### src/rtl/sum_accum_if.sv
// sum_accum_if: handshake bundle between the adder stage, the block
// accumulator and the downstream consumer of block totals.
//
//   clr        producer -> accum   synchronous abort of the current block
//   in_valid   producer -> accum   adder result present
//   in_ready   accum -> producer   accumulator can take a sample this cycle
//   in_sum     producer -> accum   adder sum bits (DATA_W)
//   in_co      producer -> accum   adder carry-out
//   out_valid  accum -> consumer   block total available
//   out_ready  consumer -> accum   consumer takes the total
//   out_acc    accum -> consumer   saturated block total (ACC_W)
//   out_ovf    accum -> consumer   total saturated during the block
//
// master is the side driving samples/clr/out_ready; slave is the accumulator.
interface sum_accum_if #(
    parameter int DATA_W = 5,
    parameter int ACC_W  = 10
) ();
    logic              clr;
    logic              in_valid;
    logic              in_ready;
    logic [DATA_W-1:0] in_sum;
    logic              in_co;
    logic              out_valid;
    logic              out_ready;
    logic [ACC_W-1:0]  out_acc;
    logic              out_ovf;

    modport master (
        output clr, in_valid, in_sum, in_co, out_ready,
        input  in_ready, out_valid, out_acc, out_ovf
    );

    modport slave (
        input  clr, in_valid, in_sum, in_co, out_ready,
        output in_ready, out_valid, out_acc, out_ovf
    );
endinterface

### src/rtl/sum_accum.sv
// sum_accum: accumulates COUNT adder results ({carry-out, sum}) into a
// saturating ACC_W-bit total, then offers the total with a sticky overflow
// flag on an output valid/ready handshake.
//
//   clk    rising-edge clock
//   rst_n  synchronous active-low reset (priority over clr)
//   bus    sum_accum_if.slave: clr, in_valid/in_ready/in_sum/in_co,
//          out_valid/out_ready/out_acc/out_ovf
module sum_accum #(
    parameter int DATA_W = 5,
    parameter int ACC_W  = 10,
    parameter int COUNT  = 4
) (
    input  logic        clk,
    input  logic        rst_n,
    sum_accum_if.slave  bus
);
    typedef enum logic {ACCUM = 1'b0, DONE = 1'b1} state_t;

    localparam logic [7:0] LAST = 8'(COUNT - 1);

    state_t            state;
    state_t            state_nx;
    logic [ACC_W-1:0]  acc;
    logic [7:0]        cnt;
    logic              ovf;
    logic [ACC_W-1:0]  out_acc;
    logic              out_ovf;
    logic [ACC_W-1:0]  sample;
    logic [ACC_W:0]    add_res;
    logic              accept;
    logic              last;

    // Returns {overflow, value}; the value pins to all ones on overflow,
    // so an all-ones accumulator stays all ones for the rest of the block.
    function automatic logic [ACC_W:0] sat_add(input logic [ACC_W-1:0] a,
                                               input logic [ACC_W-1:0] b);
        logic [ACC_W:0] s;
        s = {1'b0, a} + {1'b0, b};
        if (s[ACC_W])
            return {1'b1, {ACC_W{1'b1}}};
        return s;
    endfunction

    always_comb begin
        sample            = '0;
        sample[DATA_W:0]  = {bus.in_co, bus.in_sum};
    end

    // in_ready depends on state and rst_n only
    assign bus.in_ready  = rst_n && (state == ACCUM);
    assign bus.out_valid = (state == DONE);
    assign bus.out_acc   = out_acc;
    assign bus.out_ovf   = out_ovf;

    assign accept  = bus.in_valid && bus.in_ready && !bus.clr;
    assign last    = (cnt == LAST);
    assign add_res = sat_add(acc, sample);

    always_comb begin
        state_nx = state;
        case (state)
            ACCUM: if (accept && last) state_nx = DONE;
            DONE:  if (bus.out_ready)  state_nx = ACCUM;
            default: state_nx = ACCUM;
        endcase
    end

    always_ff @(posedge clk) begin
        if (!rst_n)
            state <= ACCUM;
        else if (bus.clr)
            state <= ACCUM;
        else
            state <= state_nx;
    end

    // Accumulator, count and result registers; clr/reset drop any pending total
    always_ff @(posedge clk) begin
        if (!rst_n || bus.clr) begin
            acc     <= '0;
            cnt     <= '0;
            ovf     <= 1'b0;
            out_acc <= '0;
            out_ovf <= 1'b0;
        end else if (accept) begin
            acc <= add_res[ACC_W-1:0];
            cnt <= cnt + 8'd1;
            ovf <= ovf | add_res[ACC_W];
            if (last) begin
                out_acc <= add_res[ACC_W-1:0];
                out_ovf <= ovf | add_res[ACC_W];
            end
        end else if (state == DONE && bus.out_ready) begin
            acc <= '0;
            cnt <= '0;
            ovf <= 1'b0;
        end
    end
endmodule
### src/flat_wrapper.sv
// flat-port wrapper written by rule: the top's interface ports become plain ports
module sum_accum_flat 
#(
    parameter int DATA_W = 5,
    parameter int ACC_W  = 10,
    parameter int COUNT  = 4
)
  (clk, rst_n, bus_clr, bus_in_valid, bus_in_sum, bus_in_co, bus_out_ready, bus_in_ready, bus_out_valid, bus_out_acc, bus_out_ovf);
  sum_accum_if #(.DATA_W(DATA_W), .ACC_W(ACC_W)) bus_i ();
  input  logic clk;
  input  logic rst_n;
  input wire logic [$bits(bus_i.clr)-1:0] bus_clr;
  input wire logic [$bits(bus_i.in_valid)-1:0] bus_in_valid;
  input wire logic [$bits(bus_i.in_sum)-1:0] bus_in_sum;
  input wire logic [$bits(bus_i.in_co)-1:0] bus_in_co;
  input wire logic [$bits(bus_i.out_ready)-1:0] bus_out_ready;
  output wire logic [$bits(bus_i.in_ready)-1:0] bus_in_ready;
  output wire logic [$bits(bus_i.out_valid)-1:0] bus_out_valid;
  output wire logic [$bits(bus_i.out_acc)-1:0] bus_out_acc;
  output wire logic [$bits(bus_i.out_ovf)-1:0] bus_out_ovf;
  assign bus_i.clr = bus_clr;
  assign bus_i.in_valid = bus_in_valid;
  assign bus_i.in_sum = bus_in_sum;
  assign bus_i.in_co = bus_in_co;
  assign bus_i.out_ready = bus_out_ready;
  assign bus_in_ready = bus_i.in_ready;
  assign bus_out_valid = bus_i.out_valid;
  assign bus_out_acc = bus_i.out_acc;
  assign bus_out_ovf = bus_i.out_ovf;
  sum_accum #(.DATA_W(DATA_W), .ACC_W(ACC_W), .COUNT(COUNT)) u_core (.clk(clk), .rst_n(rst_n), .bus(bus_i));
endmodule
### config.mk
export PLATFORM = asap7
export DESIGN_NAME = sum_accum_flat
export DESIGN_NICKNAME = d
export VERILOG_FILES = /design/src/rtl/sum_accum_if.sv /design/src/rtl/sum_accum.sv /design/src/flat_wrapper.sv
export SDC_FILE = /design/constraint.sdc
export NUM_CORES = 1
export LEC_CHECK = 0
export ABC_CLOCK_PERIOD_IN_PS = 460
export BUFFER_PORTS_ARGS = -buffer_cell BUFx2_ASAP7_75t_R
export CORE_ASPECT_RATIO = 0.7
export CORE_MARGIN = 1.2
export CORE_UTILIZATION = 43
export CORNER = TC
export CTS_CLUSTER_DIAMETER = 50
export DETAILED_ROUTE_END_ITERATION = 8
export MAX_ROUTING_LAYER = M5
export PLACE_DENSITY = 0.69
export SLEW_MARGIN = 20
export SYNTH_ARGS = -nofsm -noshare
export SYNTH_HDL_FRONTEND = slang
export SYNTH_SLANG_ARGS = --single-unit
### constraint.sdc
# times in ps, capacitances in fF
create_clock -name clk -period 460 [get_ports clk]
set_input_delay 0 -clock clk [delete_from_list [all_inputs] [get_ports clk]]
set_output_delay 0 -clock clk [all_outputs]
set_load 2 [all_outputs]
==> results of run 1 <==
report_power, final:
group          switching (uW)  leakage [uW]  total (uW)  internal [uW]
Clock                    27.1      0.000486        41.2           14.1
Sequential               1.94       0.00681        83.0           81.0
Combinational            11.1        0.0202        23.5           12.4
Yosys cell counts, drive strengths merged:
cell    number
OR2          1
BUF          8
NAND2        7
AO22         4
AOI21        2
FA           1
OA21        21
NAND3        1
XOR2         2
XNOR2       10
AO32         1
AND5         2
AND4         2
DFFHQN      31
AO221        1
OA222        1
OA22         1
NOR2        10
AND2        14
OAI21        8
OA211        7
OR3         14
AO21        22
AO31         1
AOI211       1
MAJ          3
AND3         5
OR4          2
INV         34
logic make-up (layout without fill, tap and decap cells):
| family | after synthesis | count (layout) |
|---|---|---|
| AOI/OAI and AO/OA | 70 | 70 |
| xor gates and xnor gates | 12 | 12 |
| DFF | 31 | 31 |
| buffers and inverters | 42 | 70 |
| adders and majority gates | 4 | 4 |
| and+or+nand+nor | 58 | 58 |
layer usage:
layer / wire length, microns / part of all wire / vias to the layer above / GRT usage
M1: - / - / 789 / -
M3: 196 / 0.42 / 74 / 0.09674
M7: 0 / 0 / - / -
M5: 14 / 0.030 / 0 / 0.01538
M6: 0 / 0 / 0 / -
M2: 224 / 0.47 / 974 / 0.1507
M4: 37 / 0.078 / 20 / 0.02204
area by class of cell:
cell class	instances	area, sq um	area share
Multi-Input combinational cell	144	15.41	0.5146
Tap cell	46	1.341	0.04479
Inverter	34	1.516	0.05063
Sequential cell	31	9.040	0.3019
Clock inverter	1	0.07290	0.002434
Timing Repair Buffer	29	2.129	0.07108
Clock buffer	6	0.4374	0.01461
stage by stage:
| step | utilization | setup WS [ps] | total power [uW] | hold slack (ps) |
|---|---|---|---|---|
| floorplan | - | 122.2 | 105.7 | 16.41 |
| global placement | 0.4983 | 115.4 | 109.2 | 34.65 |
| detailed placement | 0.4983 | 111.8 | 109.3 | 34.75 |
| CTS | 0.5132 | 109.3 | 148.0 | 0.7428 |
| global route | 0.5132 | 98.83 | 152.1 | 2.413 |
| finish | 0.5132 | 108.5 | 147.7 | 1.827 |
path summary, 6_finish.rpt:
check	slack [ps]	to	cells past startpoint	from
min	2	u_core.bus.out_acc[9]$_SDFFE_PP0P_	5	bus_clr
max reg2reg	108	u_core.bus.out_ovf$_SDFFE_PP0P_	8	u_core.acc[0]$_SDFFE_PP0P_
max	108	u_core.bus.out_ovf$_SDFFE_PP0P_	8	u_core.acc[0]$_SDFFE_PP0P_
min reg2reg	66	u_core.bus.out_acc[9]$_SDFFE_PP0P_	2	u_core.bus.out_acc[9]$_SDFFE_PP0P_
cell usage in the layout, fill, tap and decap left out, drive strengths merged:
master and count:
NAND2 7, OA22 1, XOR2 2, AO22 4
AOI211 1, NAND3 1, AO31 1, INV 35
OR3 14, NOR2 10, OA21 21, AND3 5
AND2 14, OR4 2, AND5 2, XNOR2 10
BUF 35, AO32 1, OA222 1, OAI21 8
OR2 1, AOI21 2, AO21 22, DFFHQN 31
AO221 1, FA 1, OA211 7, MAJ 3
AND4 2
sequential cells by signal (all words and copies together), names as in the netlist:
| name | cells |
|---|---|
| u_core.acc | 10 |
| u_core.bus.out_acc | 10 |
| u_core.bus.out_ovf | 1 |
| u_core.bus.out_valid | 1 |
| u_core.cnt | 8 |
| u_core.ovf | 1 |
worst register-to-register path: stages, from the launching register on:
cell	delay, ps
DFFHQNx1	72
OR2x2	33
FAx1	25
MAJx2	37
MAJx2	32
AO21x1	46
AND2x4	42
OR3x1	31
OA211x2	35
==> impl_metrics.csv, run 1 <==
group,metric,value,unit
sta,fin_skew,5.600,ps
sta,fin_crit,351.5,ps
clocking,post_cts_resized,0,
final_layout,finalInstanceArea,29.95,sq um
clocking,hold_buffers,5,
drt,drtIter0Drc,38,
grt,grt_pass1_wl,794,microns
setup_path,path_class,"reg -> reg",
drt,drtPass1Iterations,3,
setup_path,critPathSlowestCell,"DFFHQNx1",
final_layout,syn_to_final_growth,11.69,%
setup_path,cp.required,508,ps
grt,grt_use_total,0.07564,
die,core_area,58.35,sq um
yosys,ys_ff_latch,31,
die,fp.dieW,11.84,microns
final_layout,diodes,0,
setup_path,cpLargestDelayFamily,"simple AND/OR/NAND/NOR gates",
clocking,path_clk_slew,30,ps
yosys,synth-xor-area-share,0.07178,
yosys,synth_comb_area_leader,"compound AO/OA/AOI/OAI gates",
yosys,synth_nets,229,
sta,hold_viol_final,0,
setup_path,cp.arrival,400,ps
place,dp.cells,279,
final_layout,fillers,327,
final_layout,layout-drive-gt1-share,0.4041,
yosys,synth_seq_area_share,0.3371,
sta,fin_setup_tns,0,ps
yosys,syn_area,26.81,sq um
flow_run,drv_cap,0,
final_layout,nets,257,
drt,drc_errors,0,
die,rows,23,
setup_path,cpPeakStageDelay,72,ps
clocking,clockBufferDepth,2,
min_path,min_path_type,"in -> reg",
clocking,cts.sinks,31,
yosys,yosysWarnings,1,
place,dpl_cell_area,29.07,sq um
place,numPortBuffers,23,
setup_path,path_cells,"OR2x2 > FAx1 > MAJx2 > MAJx2 > AO21x1 > AND2x4 > OR3x1 > OA211x2",
clocking,htree_num_levels,2,
drt,via_count,1857,
drt,ant_nets,0,
sta,timing.final.crit_share,0.7642,
drt,routed_wl,472,microns
power,vdd_drop_max,0.001897,V
clocking,cts_setup_buffers,0,
power,p_per_area,4933,mW/mm^2
die,die_h,9.007,microns
drt,viasPerCell,6.381,
outcome,status,"finished clean",
final_layout,stdcell_count,291,
clocking,insertion_delay,51,ps
die,initial_utilization,0.4595,
yosys,syn_avg_cell_area,0.1236,sq um
yosys,syn_inst,217,
setup_path,cp_num_buf_inv,0,
yosys,ys_types,33,
sta,finalSetupViolCount,0,
clocking,root_buffer,"BUFx2",
yosys,synth_compound_area_frac,0.2822,
power,leakagePower,0.02754,uW
yosys,yosysTopAreaCell,"DFFHQNx1",
grt,grt_max_degree,23,
drt,wire_per_inst,1.622,microns
sta,worst_pin_slew,117.3,ps
place,routabilityCongestion,0.6083,
setup_path,crit_fanout,11,
clocking,cts_tree,"built",
sta,fmax,2845,MHz
sta,slew_headroom,0.6334,
yosys,synth_adder_area_share,0.02229,
sta,rsz0062_at_grt,"no",
yosys,synth-simple-area-share,0.1985,
yosys,yosys.area.top_type_share,0.3371,
grt,grt_pass1_vias,1752,
setup_path,cpMostUsedCell,"MAJx2",
yosys,synth_area_leaders,"DFFHQNx1, OA21x2, AO21x1",
grt,grt_overflow,0,
die,die-area,106.6,sq um
setup_path,cp-end-kind,"register",
sta,drv_slew,0,
die,io_pins,24,
setup_path,start_kind,"register",
clocking,cts_buffers,5,
place,dpl.hpwl,357.6,microns
No activity file was read; power rests on OpenSTA's default activity.
==> inputs of run 2 (changes only) <==
ABC_AREA = 1   (was unset)
ABC_CLOCK_PERIOD_IN_PS = 345   (was 460)
PLACE_DENSITY = 0.68   (was 0.69)
clock period = 345 ps   (was 460 ps; I/O delays follow)
==> impl_metrics.csv, run 2 <==
group,metric,value,unit
outcome,status,"finished clean",
place,dpl.hpwl,413.8,microns
die,core_area,67.43,sq um
clocking,post_cts_resized,0,
final_layout,reg.largest.list,"u_core.acc: 10 flops, u_core.bus.out_acc: 10 flops, u_core.cnt: 8 flops",
power,p_per_area,6425,mW/mm^2
grt,grt_pass1_vias,1866,
setup_path,rr_startpoint,"u_core.acc[0]$_SDFFE_PP0P_",
yosys,yosysWarnings,1,
drt,via_count,2054,
setup_path,r2r-end,"u_core.acc[6]$_SDFFE_PP0P_",
yosys,synthTopCellsByCount,"INVx1, NAND2x1, NOR2x1",
drt,wire_per_inst,1.554,microns
final_layout,nets,295,
grt,grt_use_total,0.07458,
sta,drv_slew,0,
min_path,min-delay-start,"rst_n",
sta,fmax,3266,MHz
setup_path,rr_worst_depth,9,
min_path,min_path_cells,5,
drt,drtPass1Iterations,2,
sta,fin_crit,306.2,ps
final_layout,multi_input_area,18.85,sq um
grt,grt_overflow,0,
yosys,ys_async_sr_fraction,0,
yosys,synth_seq_area_share,0.2962,
setup_path,r2r_slack,39,ps
grt,grt_max_degree,24,
grt,use_m4,0.02234,
sta,fin_setup_tns,0,ps
clocking,cts_setup_buffers,0,
clocking,insertion_delay,52,ps
sta,worst_pin_slew,104.8,ps
power,leakagePower,0.02991,uW
clocking,cts.sinks,31,
drt,routed_wl,519,microns
grt,gr-usage-m2,0.1514,
yosys,syn_inst,253,
place,routabilityCongestion,0.6427,
yosys,yosysMostFrequentCell,"INVx1",
sta,fin_ws,38.77,ps
yosys,yosysTopAreaCell,"DFFHQNx1",
final_layout,diodes,0,
yosys,synth-simple-area-share,0.2594,
setup_path,path_class,"reg -> reg",
min_path,min_path_type,"in -> reg",
final_layout,layout-drive-gt1-share,0.2570,
yosys,ys.flop_type,"DFFHQNx1",
die,die-area,117.8,sq um
clocking,root_buffer,"BUFx2",
setup_path,cp.arrival,342,ps
die,die_h,9.448,microns
grt,grt_pass1_wl,861,microns
die,io_pins,24,
final_layout,fillers,367,
die,rows,25,
sta,hold_viol_final,0,
place,numPortBuffers,23,
yosys,ys_types,30,
setup_path,start_kind,"register",
clocking,hold_buffers,4,
final_layout,stdcell_count,334,
clocking,clockBufferDepth,2,
min_path,min_to,"u_core.cnt[5]$_SDFFE_PP0P_",
clocking,htree_num_levels,2,
clocking,cts_buffers,5,
yosys,yosys.area.top_type_share,0.2962,
final_layout,register_area,9.040,sq um
flow_run,drv_cap,0,
drt,viasPerCell,6.150,
yosys,syn_avg_cell_area,0.1206,sq um
final_layout,syn_to_final_growth,12.14,%
yosys,ys_ff_latch,31,
sta,finalSetupViolCount,0,
final_layout,final_common_cell,"INVx1",
yosys,synth_adder_area_share,0.006689,
final_layout,final_cell_mix,"INVx1, NAND2x1, NOR2x1, BUFx2, OAI21x1",
drt,ant_nets,0,
sta,timing.final.crit_share,0.8876,
final_layout,final_util,0.5075,
die,fp.dieW,12.47,microns
yosys,synth_compound_area_frac,0.2881,
place,place_ws,44.89,ps
clocking,cts_tree,"built",
sta,fin_skew,5.611,ps
grt,use_m3,0.09318,
place,dp.cells,321,
yosys,synth-xor-area-share,0.06355,
die,initial_utilization,0.4525,
setup_path,crit_fanout,4,
grt,top_usage_layer,"M2",
drt,drc_errors,0,
yosys,synth_area_leaders,"DFFHQNx1, OAI21x1, NAND2x1",
yosys,synth_comb_area_leader,"compound AO/OA/AOI/OAI gates",
setup_path,cp.required,381,ps
setup_path,cp-end-kind,"register",
power,power,219.9,uW
power,vdd_drop_max,0.001852,V
sta,rsz0062_at_grt,"no",
yosys,syn_area,30.52,sq um
drt,drtIter0Drc,38,
yosys,synth_nets,265,
sta,slew_headroom,0.6726,
clocking,path_clk_slew,34,ps
## run 2: power by group
| part | switching (uW) | internal (uW) | total (uW) |
|---|---|---|---|
| logic | 23.6 | 15.2 | 38.9 |
| registers | 1.87 | 107 | 109 |
| clock network | 38.7 | 33.3 | 72.0 |
## run 2: area by class of cell
class                           instances  area share
Sequential cell                        31      0.2642
Tap cell                               50     0.04261
Clock buffer                            7     0.02003
Clock inverter                          1    0.002130
Multi-Input combinational cell        175      0.5509
Timing Repair Buffer                   33     0.07243
Inverter                               37     0.04772
## run 2: logic make-up (layout without fill, tap and decap cells)
logic type                 after synthesis  count (layout)
AOI/OAI and AO/OA                       77              77
xor gates and xnor gates                12              12
adders and majority gates                1               1
buffers and inverters                   47              78
DFF                                     31              31
and+or+nand+nor                         85              85
## run 2: metrics by stage
step / hold slack [ps] / cell area, sq um
finish: 8.373 / 34.22
global route: 6.814 / 34.22
CTS: 0.7147 / 34.15
detailed placement: 40.36 / 33.10
global placement: 41.24 / 33.10
floorplan: 16.50 / 30.52
## run 2: worst max-delay path, cell delays in order (launching register included)
cell,delay (ps)
DFFHQNx1,54
INVx1,24
NAND2x1,27
FAx1,60
OAI21x1,33
AOI21x1,24
AOI21x1,17
NAND2x1,17
AOI21x1,19
OAI21x1,15
## run 2: worst max path at each step
stage                                    start                                 end  cells past startpoint
detailed placement  u_core.acc[0]$_SDFFE_PP0P_  u_core.bus.out_acc[6]$_SDFFE_PP0P_                      9
global route        u_core.acc[0]$_SDFFE_PP0P_          u_core.acc[6]$_SDFFE_PP0P_                      9
floorplan           u_core.acc[0]$_SDFFE_PP0P_          u_core.acc[6]$_SDFFE_PP0P_                      9
CTS                 u_core.acc[0]$_SDFFE_PP0P_          u_core.acc[6]$_SDFFE_PP0P_                      9
finish              u_core.acc[0]$_SDFFE_PP0P_          u_core.acc[6]$_SDFFE_PP0P_                      9
global placement    u_core.acc[0]$_SDFFE_PP0P_  u_core.bus.out_acc[6]$_SDFFE_PP0P_                      9
## run 2: layer usage
| metal | share of wire | wire [microns] | vias up |
|---|---|---|---|
| M4 | 0.083 | 43 | 11 |
| M5 | 0.017 | 9 | 0 |
| M3 | 0.39 | 203 | 70 |
| M1 | - | - | 865 |
| M6 | 0 | 0 | 0 |
| M7 | 0 | 0 | - |
| M2 | 0.50 | 262 | 1108 |
==> inputs of run 3 (changes only) <==
MAX_ROUTING_LAYER = unset   (was M5)
==> impl_metrics.csv, run 3 (synthesized netlist as in run 2, its figures left out) <==
group,metric,value,unit
outcome,status,"finished clean",
drt,routed_wl,518,microns
sta,hold_viol_final,0,
setup_path,cp.arrival,340,ps
final_layout,reg.largest.list,"u_core.acc: 10 flops, u_core.bus.out_acc: 10 flops, u_core.cnt: 8 flops",
final_layout,multi_input_area,18.85,sq um
final_layout,register_area,9.040,sq um
setup_path,cp-end-kind,"register",
power,leakagePower,0.02984,uW
drt,drtPass1Iterations,2,
sta,fin_skew,5.553,ps
final_layout,final_common_cell,"INVx1",
sta,fmax,3290,MHz
final_layout,syn_to_final_growth,11.90,%
drt,drt-m2-wl,255,microns
die,rows,25,
clocking,hold_buffers,4,
die,die-area,117.8,sq um
die,core_area,67.43,sq um
clocking,insertion_delay,52,ps
min_path,min_path_type,"in -> reg",
final_layout,finalInstanceArea,34.15,sq um
clocking,cts_setup_buffers,0,
drt,wire_per_inst,1.556,microns
place,place_ws,46.98,ps
place,routabilityCongestion,0.5787,
clocking,post_cts_resized,0,
clocking,cts_tree,"built",
clocking,cts.sinks,31,
clocking,path_clk_slew,32,ps
power,vdd_drop_max,0.001779,V
final_layout,fillers,377,
grt,grt_max_degree,24,
sta,slew_headroom,0.6836,
clocking,cts_buffers,5,
setup_path,start_kind,"register",
place,numPortBuffers,23,
clocking,clockBufferDepth,2,
place,dpl_cell_area,33.10,sq um
setup_path,cp.required,381,ps
sta,fin_ws,41.05,ps
sta,drv_slew,0,
grt,grt_pass1_wl,859,microns
drt,wl_m3,205,microns
final_layout,layout-drive-gt1-share,0.2544,
final_layout,final_util,0.5064,
clocking,root_buffer,"BUFx2",
clocking,htree_num_levels,2,
sta,fin_setup_tns,0,ps
grt,grt_use_total,0.05733,
final_layout,diodes,0,
sta,worst_pin_slew,101.2,ps
die,fp.dieW,12.47,microns
setup_path,crit_fanout,4,
grt,grt_overflow,0,
sta,finalSetupViolCount,0,
place,dpl.hpwl,415.8,microns
setup_path,rr_worst_depth,9,
sta,rsz0062_at_grt,"no",
sta,fin_crit,303.9,ps
drt,wl_m4,48,microns
drt,via_count,1997,
power,p_per_area,6443,mW/mm^2
final_layout,nets,294,
setup_path,path_class,"reg -> reg",
sta,timing.final.crit_share,0.8810,
min_path,min_path_cells,4,
final_layout,final_cell_mix,"INVx1, NAND2x1, NOR2x1, OAI21x1, BUFx2",
die,die_h,9.448,microns
die,initial_utilization,0.4525,
drt,drtIter0Drc,33,
drt,ant_nets,0,
drt,drc_errors,0,
flow_run,drv_cap,0,
die,io_pins,24,
drt,viasPerCell,5.997,
grt,grt_pass1_vias,1872,
-- run 3: cell count changes in the layout (fill, tap and decap cells not counted), sizes merged --
cell and change:
BUF -1
-- run 3: critical path, cell delays in order (launching register included) --
cell	delay (ps)
DFFHQNx1	53
INVx1	24
NAND2x1	27
FAx1	59
OAI21x1	33
AOI21x1	24
AOI21x1	17
NAND2x1	17
AOI21x1	19
OAI21x1	15
-- run 3: cell type report --
class                   count  area share
clock buffers               7     0.02007
multi-input cells         175      0.5521
inverters                  37     0.04782
clock inverters             1    0.002135
well taps                  50     0.04270
flip-flops and latches     31      0.2647
repair buffers             32     0.07045
-- run 3: metal layers --
metal,global-route usage,up-vias,part of all wire
M1,-,862,-
M2,0.1516,1047,0.49
M3,0.09239,77,0.40
M4,0.02337,11,0.093
M5,0.01359,0,0.017
M6,0,0,0
M7,0,-,0
-- run 3: worst paths after layout --
check	slack, ps	endpoint	start
worst max-delay path	41	u_core.acc[6]$_SDFFE_PP0P_	u_core.acc[0]$_SDFFE_PP0P_
worst min-delay path	2	u_core.cnt[5]$_SDFFE_PP0P_	bus_clr
worst max register to register	41	u_core.acc[6]$_SDFFE_PP0P_	u_core.acc[0]$_SDFFE_PP0P_
worst min register to register	66	u_core.bus.out_acc[1]$_SDFFE_PP0P_	u_core.bus.out_acc[1]$_SDFFE_PP0P_
-- run 3: through the flow --
step | instances | power, uW | hold WS, ps
floorplan | 253 | 146.2 | 16.50
global placement | 321 | 151.9 | 41.28
detailed placement | 321 | 151.9 | 40.92
CTS | 333 | 221.9 | 0.7888
global route | 333 | 226.7 | 0.2269
finish | 333 | 220.0 | 2.338
-- run 3: where the power goes --
group / internal, uW / switching (uW)
registers: 107 / 1.85
clock network: 33.3 / 39.1
logic: 15.1 / 23.5
